[src/rtl/jtdd2_romarb.sv]
// Four-slot ROM read arbiter with a one-entry cache per slot, feeding a single SDRAM read port.
// Pending slots are served round-robin; the cache is invalidated whenever a download is in progress.
module jtdd2_romarb #(
  parameter logic [21:0] SLOT0_OFFSET = 22'h0,
  parameter logic [21:0] SLOT1_OFFSET = 22'h0,
  parameter logic [21:0] SLOT2_OFFSET = 22'h0,
  parameter logic [21:0] SLOT3_OFFSET = 22'h0
) (
  input  logic        clk,
  input  logic        rst,
  input  logic        downloading,
  input  logic        slot0_cs,
  input  logic        slot1_cs,
  input  logic        slot2_cs,
  input  logic        slot3_cs,
  input  logic [19:0] slot0_addr,
  input  logic [19:0] slot1_addr,
  input  logic [19:0] slot2_addr,
  input  logic [19:0] slot3_addr,
  output logic [15:0] slot0_dout,
  output logic [15:0] slot1_dout,
  output logic [15:0] slot2_dout,
  output logic [15:0] slot3_dout,
  output logic        slot0_ok,
  output logic        slot1_ok,
  output logic        slot2_ok,
  output logic        slot3_ok,
  output logic        sdram_req,
  output logic [21:0] sdram_addr,
  input  logic        sdram_ack,
  input  logic        data_rdy,
  input  logic [31:0] data_read,
  output logic        refresh_en
);

  typedef enum logic [1:0] {IDLE, REQ, WAIT} state_t;

  state_t      state, state_d;
  logic [3:0]  cs_v;
  logic [19:0] addr_v [4];
  logic [3:0]  valid;
  logic [19:0] tag [4];
  logic [15:0] data [4];
  logic [3:0]  ok_v;
  logic [3:0]  pending;
  logic [1:0]  last_grant;
  logic [1:0]  gnt_slot;
  logic [19:0] gnt_addr;
  logic        found;
  logic [1:0]  sel;
  logic [1:0]  idx;
  logic        grant_en;
  logic [21:0] sel_offset;
  logic        unused_hi;

  assign cs_v      = {slot3_cs, slot2_cs, slot1_cs, slot0_cs};
  assign addr_v[0] = slot0_addr;
  assign addr_v[1] = slot1_addr;
  assign addr_v[2] = slot2_addr;
  assign addr_v[3] = slot3_addr;
  assign unused_hi = ^data_read[31:16];

  always_comb begin
    ok_v = '0;
    for (int i = 0; i < 4; i++)
      ok_v[i] = cs_v[i] & valid[i] & (tag[i] == addr_v[i]);
  end

  assign pending = cs_v & ~ok_v;

  assign slot0_ok   = ok_v[0];
  assign slot1_ok   = ok_v[1];
  assign slot2_ok   = ok_v[2];
  assign slot3_ok   = ok_v[3];
  assign slot0_dout = data[0];
  assign slot1_dout = data[1];
  assign slot2_dout = data[2];
  assign slot3_dout = data[3];

  // Search starts one past the last grant so every pending slot is served within four accesses.
  always_comb begin
    found = 1'b0;
    sel   = last_grant;
    idx   = last_grant;
    for (int i = 1; i <= 4; i++) begin
      idx = last_grant + 2'(i);
      if (!found && pending[idx]) begin
        found = 1'b1;
        sel   = idx;
      end
    end
  end

  always_comb begin
    sel_offset = SLOT0_OFFSET;
    case (sel)
      2'd0: sel_offset = SLOT0_OFFSET;
      2'd1: sel_offset = SLOT1_OFFSET;
      2'd2: sel_offset = SLOT2_OFFSET;
      2'd3: sel_offset = SLOT3_OFFSET;
      default: sel_offset = SLOT0_OFFSET;
    endcase
  end

  always_comb begin
    state_d    = state;
    grant_en   = 1'b0;
    sdram_req  = (state == REQ);
    refresh_en = (state == IDLE) && (pending == 4'd0) && !downloading && !rst;
    case (state)
      IDLE: if (found && !downloading) begin
        grant_en = 1'b1;
        state_d  = REQ;
      end
      REQ:  if (sdram_ack) state_d = WAIT;
      WAIT: if (data_rdy)  state_d = IDLE;
      default: state_d = IDLE;
    endcase
    if (downloading) state_d = IDLE;
  end

  // A download abandons any access in flight and drops every cached entry; tags and data are kept.
  always_ff @(posedge clk) begin
    if (rst) begin
      state      <= IDLE;
      sdram_addr <= '0;
      valid      <= '0;
      last_grant <= 2'd3;
      gnt_slot   <= 2'd0;
      gnt_addr   <= '0;
      for (int i = 0; i < 4; i++) begin
        tag[i]  <= '0;
        data[i] <= '0;
      end
    end else begin
      state <= state_d;
      if (downloading) begin
        valid <= '0;
      end else begin
        if (grant_en) begin
          gnt_slot   <= sel;
          gnt_addr   <= addr_v[sel];
          sdram_addr <= sel_offset + {2'b00, addr_v[sel]};
          last_grant <= sel;
        end
        if (state == WAIT && data_rdy) begin
          data[gnt_slot]  <= data_read[15:0];
          tag[gnt_slot]   <= gnt_addr;
          valid[gnt_slot] <= 1'b1;
        end
      end
    end
  end

endmodule

[config.mk]
export PLATFORM = ihp-sg13g2
export DESIGN_NAME = jtdd2_romarb
export DESIGN_NICKNAME = d
export VERILOG_FILES = /design/src/rtl/jtdd2_romarb.sv
export SDC_FILE = /design/constraint.sdc
export NUM_CORES = 1
export LEC_CHECK = 0
export BUFFER_PORTS_ARGS = -buffer_cell sg13g2_buf_2
export CAP_MARGIN = 20
export CORE_MARGIN = 20
export CORE_UTILIZATION = 55
export CTS_BUF_LIST = sg13g2_buf_8 sg13g2_buf_16
export CTS_CLUSTER_DIAMETER = 50
export DETAILED_ROUTE_END_ITERATION = 10
export GPL_ROUTABILITY_DRIVEN = 0
export HOLD_SLACK_MARGIN = 0.06
export PLACE_DENSITY = 0.82
export SLEW_MARGIN = 10
export SYNTH_ARGS = -nofsm -noshare
export SYNTH_HDL_FRONTEND = slang
export SYNTH_SLANG_ARGS = --single-unit
export TNS_END_PERCENT = 30
[constraint.sdc]
create_clock -name clk -period 2.06 [get_ports clk]
set_input_delay 0.309 -clock clk [delete_from_list [all_inputs] [get_ports clk]]
set_output_delay 0.309 -clock clk [all_outputs]
set_load 0.05 [all_outputs]
; Word-level counts from Yosys, hierarchy flattened
; Memories as Yosys holds them, arrays and structs flattened.
; Cells that the tools add are included.
[totals]
regBits = 52
latchBits = 0
ramBits = 144
romBits = 0
input_bits = 121
out_inout_bits = 92
elab_cells = 107
mem_count = 2
[op_classes]
add_sub_neg = 4
mul = 0
n_div = 0
magnitude_cmp = 7
eq_ne = 12
shifts = 0
n_mux = 40
bitwise = 13
n_reduce_logical = 23
[mem_list]
columns = name, words, width, read_ports, rd_clocked_by_memory_dff, wr, line
row1 = tag, 4, 20, 4, 0, 4, 42  ; logic [19:0] tag [4];
row2 = data, 4, 16, 4, 0, 4, 43  ; logic [15:0] data [4];
[op_table]
columns = operator, n
row1 = 20-bit equality test, 4
row2 = 20-bit 2-to-1 mux, 3
row3 = 20-bit binary-select mux with 2-bit select, 1
row4 = 22-bit by 20-bit adder with 22-bit output, 1
row5 = 22-bit 2-to-1 mux, 1
row6 = 20-bit OR reduction, 1
row7 = 1-bit 2-to-1 mux, 19
row8 = 2-bit 2-to-1 mux, 9
row9 = 16-bit 2-to-1 mux, 1
row10 = 16-bit OR reduction, 1
row11 = "2-bit by 3-bit < comparator with 1-bit output, second input constant", 5
row12 = 1-bit logical AND, 9
row13 = 1-bit bitwise AND, 8
row14 = 1-bit binary-select mux with 2-bit select, 4
row15 = "2-bit equality test, second input constant", 3
row16 = 2-bit case mux with 3 select lines, 1
row17 = 1-bit zero test, 5
row18 = "2-bit adder, second input constant", 2
row19 = 4-bit bitwise AND, 1
row20 = "2-bit by 1-bit equality test with 1-bit output, second input constant", 2
row21 = 2-bit zero test, 2
row22 = 4-bit zero test, 1
row23 = "2-bit by 1-bit != test with 1-bit output, second input constant", 2
row24 = 4-bit inverter, 1
row25 = other kinds (12), 12

; Logic depth before layout (Yosys ltp)
; Gate-level depths: netlist (run 1).
[depth]
depth_word = 21
depth_mapped = 11
depth_no_buf = 9

; Least setup slack after synthesis (run 1)
; Ideal clock, no wire load.
[synth_timing]
kind = input -> output
from = in slot3_addr[4]
to = out refresh_en
t_arrival_ns = 1.776
t_required_ns = 1.751
path_slack_ns = -0.025
stages = 6
n_path_buf = 0
path_cell_list = xnor2_1 -> nand4_1 -> or4_1 -> o21ai_1 -> nand4_1 -> nor4_1
[synth_between]
elab_chain_len = 8
[synth_rtl]
columns = element, line
row1 = "start, declared", 19  ; input logic [19:0] slot3_addr,
row2 = 20-bit equality test, 66  ; ok_v[i] = cs_v[i] & valid[i] & (tag[i] == addr_v[i]);
row3 = 1-bit bitwise AND, 66
row4 = 4-bit inverter, 69  ; assign pending = cs_v & ~ok_v;
row5 = 4-bit bitwise AND, 69
row6 = 4-bit zero test, 109  ; refresh_en = (state == IDLE) && (pending == 4'd0) && !downloading && !rst;
row7 = 1-bit logical AND (3 in series), 109
row8 = "end, declared", 33  ; output logic refresh_en
; No other way between the ends.

==> results of run 1 <==
kinds of logic (layout without fill, tap and decap cells):
kind of cell           after synthesis  in the layout
XOR/XNOR                            80             80
flip-flops                         174            174
other                                2            176
AND/OR/NAND/NOR                    391            391
AO/OA/AOI/OAI                      185            185
multiplexers                        20             20
buffers and inverters               72            433
synthesized netlist by cell type:
| master | instances | share of area, % |
|---|---|---|
| or4_1 | 5 | 0.45 |
| nand4_1 | 22 | 1.5 |
| o21ai_1 | 153 | 8.7 |
| xor2_1 | 27 | 2.4 |
| nor3_1 | 6 | 0.34 |
| and2_2 | 1 | 0.068 |
| buf_4 | 2 | 0.18 |
| mux4_1 | 20 | 4.8 |
| xnor2_1 | 53 | 4.8 |
| buf_1 | 52 | 2.4 |
| nand2b_1 | 2 | 0.11 |
| and4_1 | 2 | 0.18 |
| a221oi_1 | 1 | 0.091 |
| dfrbpq_1 | 174 | 53 |
| nor2_2 | 2 | 0.14 |
| inv_1 | 9 | 0.31 |
| nor4_1 | 8 | 0.54 |
| buf_16 | 2 | 0.57 |
| a22oi_1 | 2 | 0.14 |
| buf_2 | 3 | 0.17 |
| nand3_1 | 8 | 0.45 |
| nor2b_1 | 4 | 0.23 |
| nor2_1 | 13 | 0.59 |
| tielo | 1 | 0.045 |
| buf_8 | 3 | 0.44 |
| and2_1 | 22 | 1.2 |
| a21o_1 | 24 | 1.9 |
| nand2_1 | 292 | 13 |
| inv_4 | 1 | 0.068 |
| nand3b_1 | 2 | 0.16 |
| and3_1 | 2 | 0.16 |
| tiehi | 1 | 0.045 |
| a21oi_1 | 5 | 0.28 |
timing repair:
item | in CTS | in global routing
pin swaps | 21 | 41
gates resized for setup | 13 | 27
setup endpoints to repair | 1 | 27
setup buffers | 18 | 21
how the worst max path moves through the flow:
stage	end	slack, ns	depth (start not counted)
after floorplan	refresh_en	0.24	6
after global placement	sdram_addr[18]	-0.06	13
after detailed placement	sdram_addr[12]	-0.08	13
after CTS	refresh_en	-0.07	9
after global routing	refresh_en	-0.21	9
final	refresh_en	-0.13	8
metal layers:
layer   global-route usage (%)  wire, µm  vias up
Metal4                   0.686      2780        2
Metal1                       -         -     4146
Metal3                    17.5     17000      347
Metal2                    31.6     21500     3762
Metal5                       0         1        -
layout make-up:
cell class | count | share of cell area, %
clock inverters | 14 | 0.351
multi-input cells | 676 | 31.8
clock buffers | 49 | 6.93
inverters | 10 | 0.276
flip-flops and latches | 174 | 39.3
repair buffers | 360 | 15.4
tie cells | 176 | 5.88
registers in the layout, indices dropped and copies added (netlist names):
register    flops
tag            80
gnt_slot        2
last_grant      2
valid           4
sdram_addr     20
data           64
state           2
worst register-to-register path: cells and delay by family, from the launching register on:
| family | cells | stage delay [ns] |
|---|---|---|
| buffers and inverters | 5 | 0.58 |
| and+or+nand+nor | 4 | 0.51 |
| AOI/OAI and AO/OA | 2 | 0.28 |
| muxes | 1 | 0.28 |
| DFF | 1 | 0.18 |
| xor gates and xnor gates | 1 | 0.14 |
per-stage QoR:
stage | power, mW | setup slack, ns
2_1_floorplan | 5.12 | 0.236
3_3_place_gp | 5.38 | -0.0590
3_5_place_dp | 5.39 | -0.0795
4_1_cts | 8.83 | -0.0664
5_1_grt | 9.09 | -0.211
6_report | 8.87 | -0.127
report_power, final:
group	switching, mW	internal [mW]
clock	1.12	2.32
combinational	0.390	0.340
sequential	0.0528	4.64
total	1.57	7.30
==> flow_summary.yaml, run 1 <==
logic_synthesis:
  synthMuxAreaShare_pct: 4.76
  yosysSeqAreaShare_pct: 53.3
  syn-cell-area_um2: 16000
  ys_ff_latch: 174
  synth_cells: 924
  synth-simple-area-share_pct: 19.4
  synth_comb_area_leader: "simple AND/OR/NAND/NOR gates"
  syn_avg_cell_area_um2: 17.3
  yosys_warnings: 1
  synth_compound_area_share_pct: 11.1
  ys_types: 33
  synth_xor_area_share_pct: 7.26
cts:
  cts_buffer_depth: 3
  path_clk_slew_ns: 0.03
  cts_tree: "built"
  clk_latency_ns: 0.38
  clock-sinks: 174
  hold_buffers: 0
  cts_buffers: 49
  cts_root_buffer: "buf_8"
  cts_max_level: 5
power:
  vdd_drop_max_uv: 7740
  p_leak_nw: 577
  power_density_nw_per_um2: 408
grt:
  grt_max_degree: 17
  grt_util_all_layers_pct: 12.0
  grt_pass1_vias: 8158
  antenna_found_initial: 0
  grt_first_pass_wirelength_um: 60200
  overflow: 0
worst_setup_path:
  startpoint: "tag[1][6]"
  crit_buf_inv: 2
  crit_family: "simple AND/OR/NAND/NOR gates"
  r2r_cells: 13
  crit_required_ns: 1.75
  critPathKind: "flip-flop to output pin"
  critPathLaunchType: "flip-flop"
  critPathSlowestCell: "nand4_1"
  setup.worst_path.end_class: "output pin"
  reg2reg_to: "sdram_addr[0]"
  path_max_fanout: 2
  crit_path_cell_trace: "xnor2_1 -> nand4_1 -> nor4_2 -> a21o_1 -> nand4_1 -> buf_1 -> nor4_2 -> buf_8"
  critPathMaxStageDelay_ns: 0.21
  arrival_ns: 1.88
  reg2reg_from: "tag[2][16]"
  rrSetupSlack_ns: -0.04
timing:
  fin_worst_skew_ns: 0.0165
  slew_viol_final: 0
  fmax_mhz: 457
  drv_fanout: 1
  setup_viol: 21
  rsz0062_at_grt: "yes"
  fin_crit_sh_pct: 106
  min_period_ns: 2.19
  hold_ws_ns: 0.117
  tns_ns: -0.625
  tightest_slew_ns: 0.330
  relSlewSlack_pct: 86.8
  fin_ws_ns: -0.127
  final-hold-violation-count: 0
floorplan:
  taps: 0
  die_y_um: 211
  coreArea_um2: 28300
  die_x_um: 211
  pin_count: 213
  start_util_pct: 56.6
  dieArea_um2: 44300
  rows: 44
route:
  dr.pass1.iters: 4
  wl_per_cell_um: 28.3
  num_vias: 8257
  final_antenna_net_count: 0
  vias_per_cell: 5.66
  wirelength_um: 41300
  drt_iter0_markers: 568
  drc: 0
finish:
  fin_cells: 1459
  layout.nets: 1568
  seqCellArea_um2: 8540
  n_fill_cell: 1125
  final_cell_mix: "nand2_1 (292), buf_2 (214), tiehi (174)"
  final_core_util_pct: 76.8
  fin_area_um2: 21700
  num_antenna_cells: 0
  drive_above_1_share_pct: 21.3
  multiInputGateArea_um2: 6900
  area_growth_pct: 35.7
  final_common_cell: "nand2_1"
placement:
  dpl.cell_count: 1367
  portBuffers: 194
  dp_hpwl_um: 32000
  placed_area_um2: 19700
min_path:
  hold_class: "primary input to flip-flop"
  hold_path_end: "data[2][14]"
  worstHoldPathCells: 3
  min_from: "data_read[14]"
status:
  status: "finished, violations left"
  violations: "max-fanout violations, negative setup slack"
flow_run:
  cap_violations: 0
Power figures use the tool's default switching activity.
==> run 2: changes to the inputs <==
--- a/config.mk
+++ b/config.mk
@@ -11,6 +11,7 @@
 export CORE_UTILIZATION = 55
 export CTS_BUF_LIST = sg13g2_buf_8 sg13g2_buf_16
 export CTS_CLUSTER_DIAMETER = 50
+export CTS_CLUSTER_SIZE = 6
 export DETAILED_ROUTE_END_ITERATION = 10
 export GPL_ROUTABILITY_DRIVEN = 0
 export HOLD_SLACK_MARGIN = 0.06
==> constraint.sdc (replaced) <==
create_clock -name clk -period 2.06 [get_ports clk]
set_input_delay 0.103 -clock clk [delete_from_list [all_inputs] [get_ports clk]]
set_output_delay 0.103 -clock clk [all_outputs]
set_load 0.05 [all_outputs]
==> run 2 against run 1 <==
  * The flow still finishes with violations (max-fanout violations, negative setup slack)
  * Sequential share of layout area fell by 0.12 points
  * Critical path depth did not move
  * First-iteration DRC count rose by 18%
  * Maximum frequency rose by 3.9%
  * Clock power barely moved
  * Critical path type unchanged
==> flow_summary.yaml, run 2 (synthesis results as in run 1) <==
power:
  vdd_drop_max_uv: 16500
  pwr-share-comb_pct: 8.0
  internal-power_mw: 7.29
  power_density_nw_per_um2: 407
  pwr-share-seq_pct: 53.0
  p_clk_share_pct: 39.0
  swShare_pct: 17.6
  p_leak_nw: 575
  switching_power_mw: 1.55
  power_mw: 8.84
cts:
  cts_max_level: 5
  cts_buffers: 49
  cts_root_buffer: "buf_8"
  cts_tree: "built"
  path_clk_slew_ns: 0.03
  clk_latency_ns: 0.37
  clock-sinks: 174
  cts_buffer_depth: 3
finish:
  fin_cells: 1452
  final_core_util_pct: 76.9
  final_cell_mix: "nand2_1 (292), buf_2 (209), tiehi (174)"
  drive_above_1_share_pct: 20.0
  layout.nets: 1561
  regMostFlops: "tag"
  area_growth_pct: 35.9
  num_antenna_cells: 0
  reg_top3: "tag (80), data (64), sdram_addr (20)"
  largest_reg_flops: 80
  final_common_cell: "nand2_1"
  fin_area_um2: 21700
floorplan:
  die_y_um: 211
  taps: 0
  pin_count: 213
  coreArea_um2: 28300
  die_x_um: 211
  dieArea_um2: 44300
  rows: 44
  start_util_pct: 56.6
flow_run:
  cap_violations: 0
route:
  wirelength_um: 41000
  drt_iter0_markers: 668
  wl_per_cell_um: 28.3
  dr.pass1.iters: 4
  final_antenna_net_count: 0
  num_vias: 8284
  drc: 0
  vias_per_cell: 5.71
grt:
  grt_util_all_layers_pct: 12.0
  grt_first_pass_wirelength_um: 60100
  overflow: 0
  grt_max_degree: 17
  antenna_found_initial: 0
  grt_pass1_vias: 8190
placement:
  placed_area_um2: 19400
  place_ws_ns: 0.00441
  dp_hpwl_um: 31900
  dpl.cell_count: 1338
  portBuffers: 194
worst_setup_path:
  path_max_fanout: 3
  crit_required_ns: 1.96
  critPathKind: "flip-flop to output pin"
  critPathLaunchType: "flip-flop"
  arrival_ns: 2.00
  setup.worst_path.end_class: "output pin"
timing:
  fmax_mhz: 475
  slew_viol_final: 0
  setup_viol: 1
  tns_ns: -0.0442
  fin_ws_ns: -0.0442
  fin_worst_skew_ns: 0.00748
  relSlewSlack_pct: 79.1
  drv_fanout: 1
  hold_ws_ns: 0.0980
  final-hold-violation-count: 0
  tightest_slew_ns: 0.523
  min_period_ns: 2.10
  rsz0062_at_grt: "yes"
  fin_crit_sh_pct: 102
min_path:
  hold_class: "primary input to flip-flop"
status:
  violations: "max-fanout violations, negative setup slack"
  status: "finished, violations left"
==> run 2: cell types whose count changed in the layout (fill, tap and decap cells not counted), moves of 5 or more <==
cell | before | now
buf_1 | 125 | 107
buf_2 | 214 | 209
buf_4 | 9 | 3
dfrbpq_1 | 163 | 171
dfrbpq_2 | 11 | 3
dlygate4sd3_1 | 0 | 21
==> run 2: worst max-delay path, cell delays in order (launching register included) <==
cell	delay [ns]
dfrbpq_1	0.19
xor2_1	0.15
nor4_2	0.20
nand4_1	0.23
o21ai_1	0.24
nand4_1	0.23
buf_1	0.12
nor4_2	0.14
buf_8	0.14
==> run 2: power by group through the flow <==
stage	combinational, mW	sequential, mW	clock, mW
floorplan	0.344	4.77	0
global placement	0.625	4.73	0
detailed placement	0.632	4.73	0
CTS	0.666	4.69	3.46
global route	0.748	4.69	3.61
finish	0.707	4.69	3.45
==> run 2: routing by layer <==
metal	routed length, µm	global-route usage, %	part of all wire [%]
Metal2	21500	31.6	52
Metal3	16800	17.3	41
Metal4	2760	0.865	6.7
Metal5	6	0	0.015
==> run 2: final cells by class <==
cell class | instances | area (µm²)
clock buffer | 49 | 1500
clock inverter | 14 | 76.2
timing repair buffer | 353 | 3410
inverter | 10 | 59.9
tie | 176 | 1280
fill | 1130 | 6520
sequential | 174 | 8530
multi-input combinational | 676 | 6890
==> run 2: path summary, 6_finish.rpt <==
kind / cells past startpoint / from / endpoint / slack, ns
setup reg to reg: 12 / tag[0][17] / sdram_addr[0] / 0.04
hold reg to reg: 2 / data[3][0] / data[3][0] / 0.28
hold / removal: 3 / slot1_addr[1] / sdram_addr[1] / 0.1
setup / recovery: 8 / tag[2][16] / refresh_en / -0.04
==> run 2: timing repair <==
action | in CTS | in global routing
setup buffers | 26 | 5
setup endpoints to repair | 2 | 24
hold buffers | 21 | 0
pin swaps | 16 | 37
gates cloned | 0 | 0
endpoints found under the hold margin | 69 | 0
resized for setup | 7 | 22
==> run 3: changes to the inputs <==
--- a/config.mk
+++ b/config.mk
@@ -8,14 +8,14 @@
 export BUFFER_PORTS_ARGS = -buffer_cell sg13g2_buf_2
 export CAP_MARGIN = 20
 export CORE_MARGIN = 20
-export CORE_UTILIZATION = 55
+export CORE_UTILIZATION = 52
 export CTS_BUF_LIST = sg13g2_buf_8 sg13g2_buf_16
 export CTS_CLUSTER_DIAMETER = 50
 export CTS_CLUSTER_SIZE = 6
 export DETAILED_ROUTE_END_ITERATION = 10
 export GPL_ROUTABILITY_DRIVEN = 0
 export HOLD_SLACK_MARGIN = 0.06
-export PLACE_DENSITY = 0.82
+export PLACE_DENSITY = 0.78
 export SLEW_MARGIN = 10
 export SYNTH_ARGS = -nofsm -noshare
 export SYNTH_HDL_FRONTEND = slang
==> run 3 against run 2 <==
  * The flow still finishes with violations (max-fanout violations, negative setup slack)
  * First-iteration DRC count down 31%
  * Global-route usage fell by 0.43 points
  * Clock power about the same
  * Hold slack lost 0.0026 ns
  * Wire length rose by 0.36%
  * Cell count is 0.55% higher
  * Count of clock-buffer cells in the layout unchanged
  * Sequential power barely moved
  * Maximum frequency is 1.1% higher
  * Clock skew grew 0.011 ns
  * Largest power group unchanged
==> flow_summary.yaml, run 3 (synthesis results as in run 1) <==
finish:
  num_antenna_cells: 0
  drive_above_1_share_pct: 19.9
  final_cell_mix: "nand2_1 (292), buf_2 (212), tiehi (174)"
  final_common_cell: "nand2_1"
  regMostFlops: "tag"
  largest_reg_flops: 80
  reg_top3: "tag (80), data (64), sdram_addr (20)"
  fin_area_um2: 21800
  area_growth_pct: 36.5
  n_fill_cell: 1302
  layout.nets: 1569
power:
  p_clk_share_pct: 38.9
  pwr-share-comb_pct: 8.2
  power_density_nw_per_um2: 407
  switching_power_mw: 1.57
  internal-power_mw: 7.31
  swShare_pct: 17.6
  vdd_drop_max_uv: 12500
  power_mw: 8.87
  p_leak_nw: 656
  pwr-share-seq_pct: 52.8
route:
  wirelength_um: 41200
  num_vias: 8104
  wl_per_cell_um: 28.2
  drt_iter0_markers: 464
  dr.pass1.iters: 5
  drc: 0
  vias_per_cell: 5.55
  final_antenna_net_count: 0
worst_setup_path:
  startpoint: "tag[0][14]"
  path_max_fanout: 3
  reg2reg_from: "tag[0][14]"
  rrSetupSlack_ns: 0.07
  critPathKind: "flip-flop to output pin"
  arrival_ns: 1.98
  critPathLaunchType: "flip-flop"
  reg2reg_to: "sdram_addr[10]"
  endpoint: "refresh_en"
  r2r_cells: 13
  crit_required_ns: 1.96
  setup.worst_path.end_class: "output pin"
timing:
  final-hold-violation-count: 0
  min_period_ns: 2.08
  setup_viol: 1
  tightest_slew_ns: 0.363
  drv_fanout: 1
  fin_crit_sh_pct: 101
  slew_viol_final: 0
  relSlewSlack_pct: 85.5
  fin_ws_ns: -0.0215
  fmax_mhz: 480
  hold_ws_ns: 0.0954
  fin_worst_skew_ns: 0.0181
  rsz0062_at_grt: "yes"
grt:
  grt_util_all_layers_pct: 11.6
  antenna_found_initial: 0
  grt_max_degree: 17
  overflow: 0
  grt_first_pass_wirelength_um: 59200
  grt_pass1_vias: 8065
cts:
  cts_max_level: 5
  clk_latency_ns: 0.39
  cts_buffer_depth: 3
  path_clk_slew_ns: 0.03
  clock-sinks: 174
  cts_buffers: 49
  cts_tree: "built"
  cts_root_buffer: "buf_8"
status:
  status: "finished, violations left"
  violations: "max-fanout violations, negative setup slack"
floorplan:
  start_util_pct: 53.7
  die_x_um: 215
  taps: 0
  coreArea_um2: 29800
  die_y_um: 215
  dieArea_um2: 46400
  pin_count: 213
  rows: 45
min_path:
  min_from: "slot3_addr[2]"
  hold_class: "primary input to flip-flop"
flow_run:
  cap_violations: 0
placement:
  placed_area_um2: 19500
  dp_hpwl_um: 32600
  portBuffers: 194
[run 3: cell types whose count changed in the layout (fill, tap and decap cells not counted), moves of 2 or more]
cell / before / now
nor3_2: 2 / 0
buf_2: 209 / 212
buf_8: 44 / 42
buf_4: 3 / 5
dlygate4sd3_1: 21 / 27
nor3_1: 4 / 6
[run 3: metal layers]
metal	wire [µm]	GRT usage (%)
Metal4	2200	0.586
Metal3	17300	17.3
Metal5	12	0
Metal2	21700	29.8
[run 3: power by group through the flow]
stage / clock network [mW] / logic, mW / registers, mW
finish: 3.46 / 0.732 / 4.69
global route: 3.63 / 0.774 / 4.69
CTS: 3.46 / 0.691 / 4.69
detailed placement: 0 / 0.656 / 4.73
global placement: 0 / 0.649 / 4.72
floorplan: 0 / 0.344 / 4.77
[run 3: through the flow]
| stage | utilization, % | setup WS (ns) | std cells | setup TNS (ns) |
|---|---|---|---|---|
| after global placement | 65.4 | 0.0490 | 1347 | 0 |
| after CTS | 72.4 | 0.00229 | 1445 | 0 |
| after detailed placement | 65.4 | -0.000719 | 1347 | -0.000719 |
| final | 73.2 | -0.0215 | 1460 | -0.0215 |
| after floorplan | - | 0.299 | 1098 | 0 |
| after global routing | 73.2 | -0.132 | 1460 | -0.539 |
[run 3: how the worst min path moves through the flow]
stage | to | slack, ns | cells after the start
after floorplan | data[0][0] | 0.20 | 2
after global placement | data[3][2] | 0.27 | 2
after detailed placement | data[3][7] | 0.28 | 2
after CTS | sdram_addr[14] | 0.08 | 3
after global routing | sdram_addr[2] | 0.06 | 3
final | sdram_addr[2] | 0.1 | 3
[run 3: repair_timing]
item | in CTS | in global routing
hold buffers | 20 | 7
endpoints found under the hold margin | 69 | 2
resized for setup | 8 | 11
pin swaps | 14 | 15
setup endpoints to repair | 6 | 24
setup buffers | 15 | 9
[run 3: cell type report]
cell class	instances	area, µm²	share of cell area, %
clock inverter	14	76.2	0.349
tie	176	1280	5.85
multi-input combinational	676	6870	31.5
timing repair buffer	361	3510	16.1
clock buffer	49	1500	6.89
inverter	10	59.9	0.274
sequential	174	8530	39.1
[run 3: critical path: stages, from the launching register on]
cell and delay [ns]:
dfrbpq_1 0.21, xnor2_1 0.17, nand4_1 0.15, or4_1 0.23
o21ai_1 0.16, buf_1 0.15, nand4_1 0.15, buf_1 0.11
nor4_2 0.14, buf_8 0.14
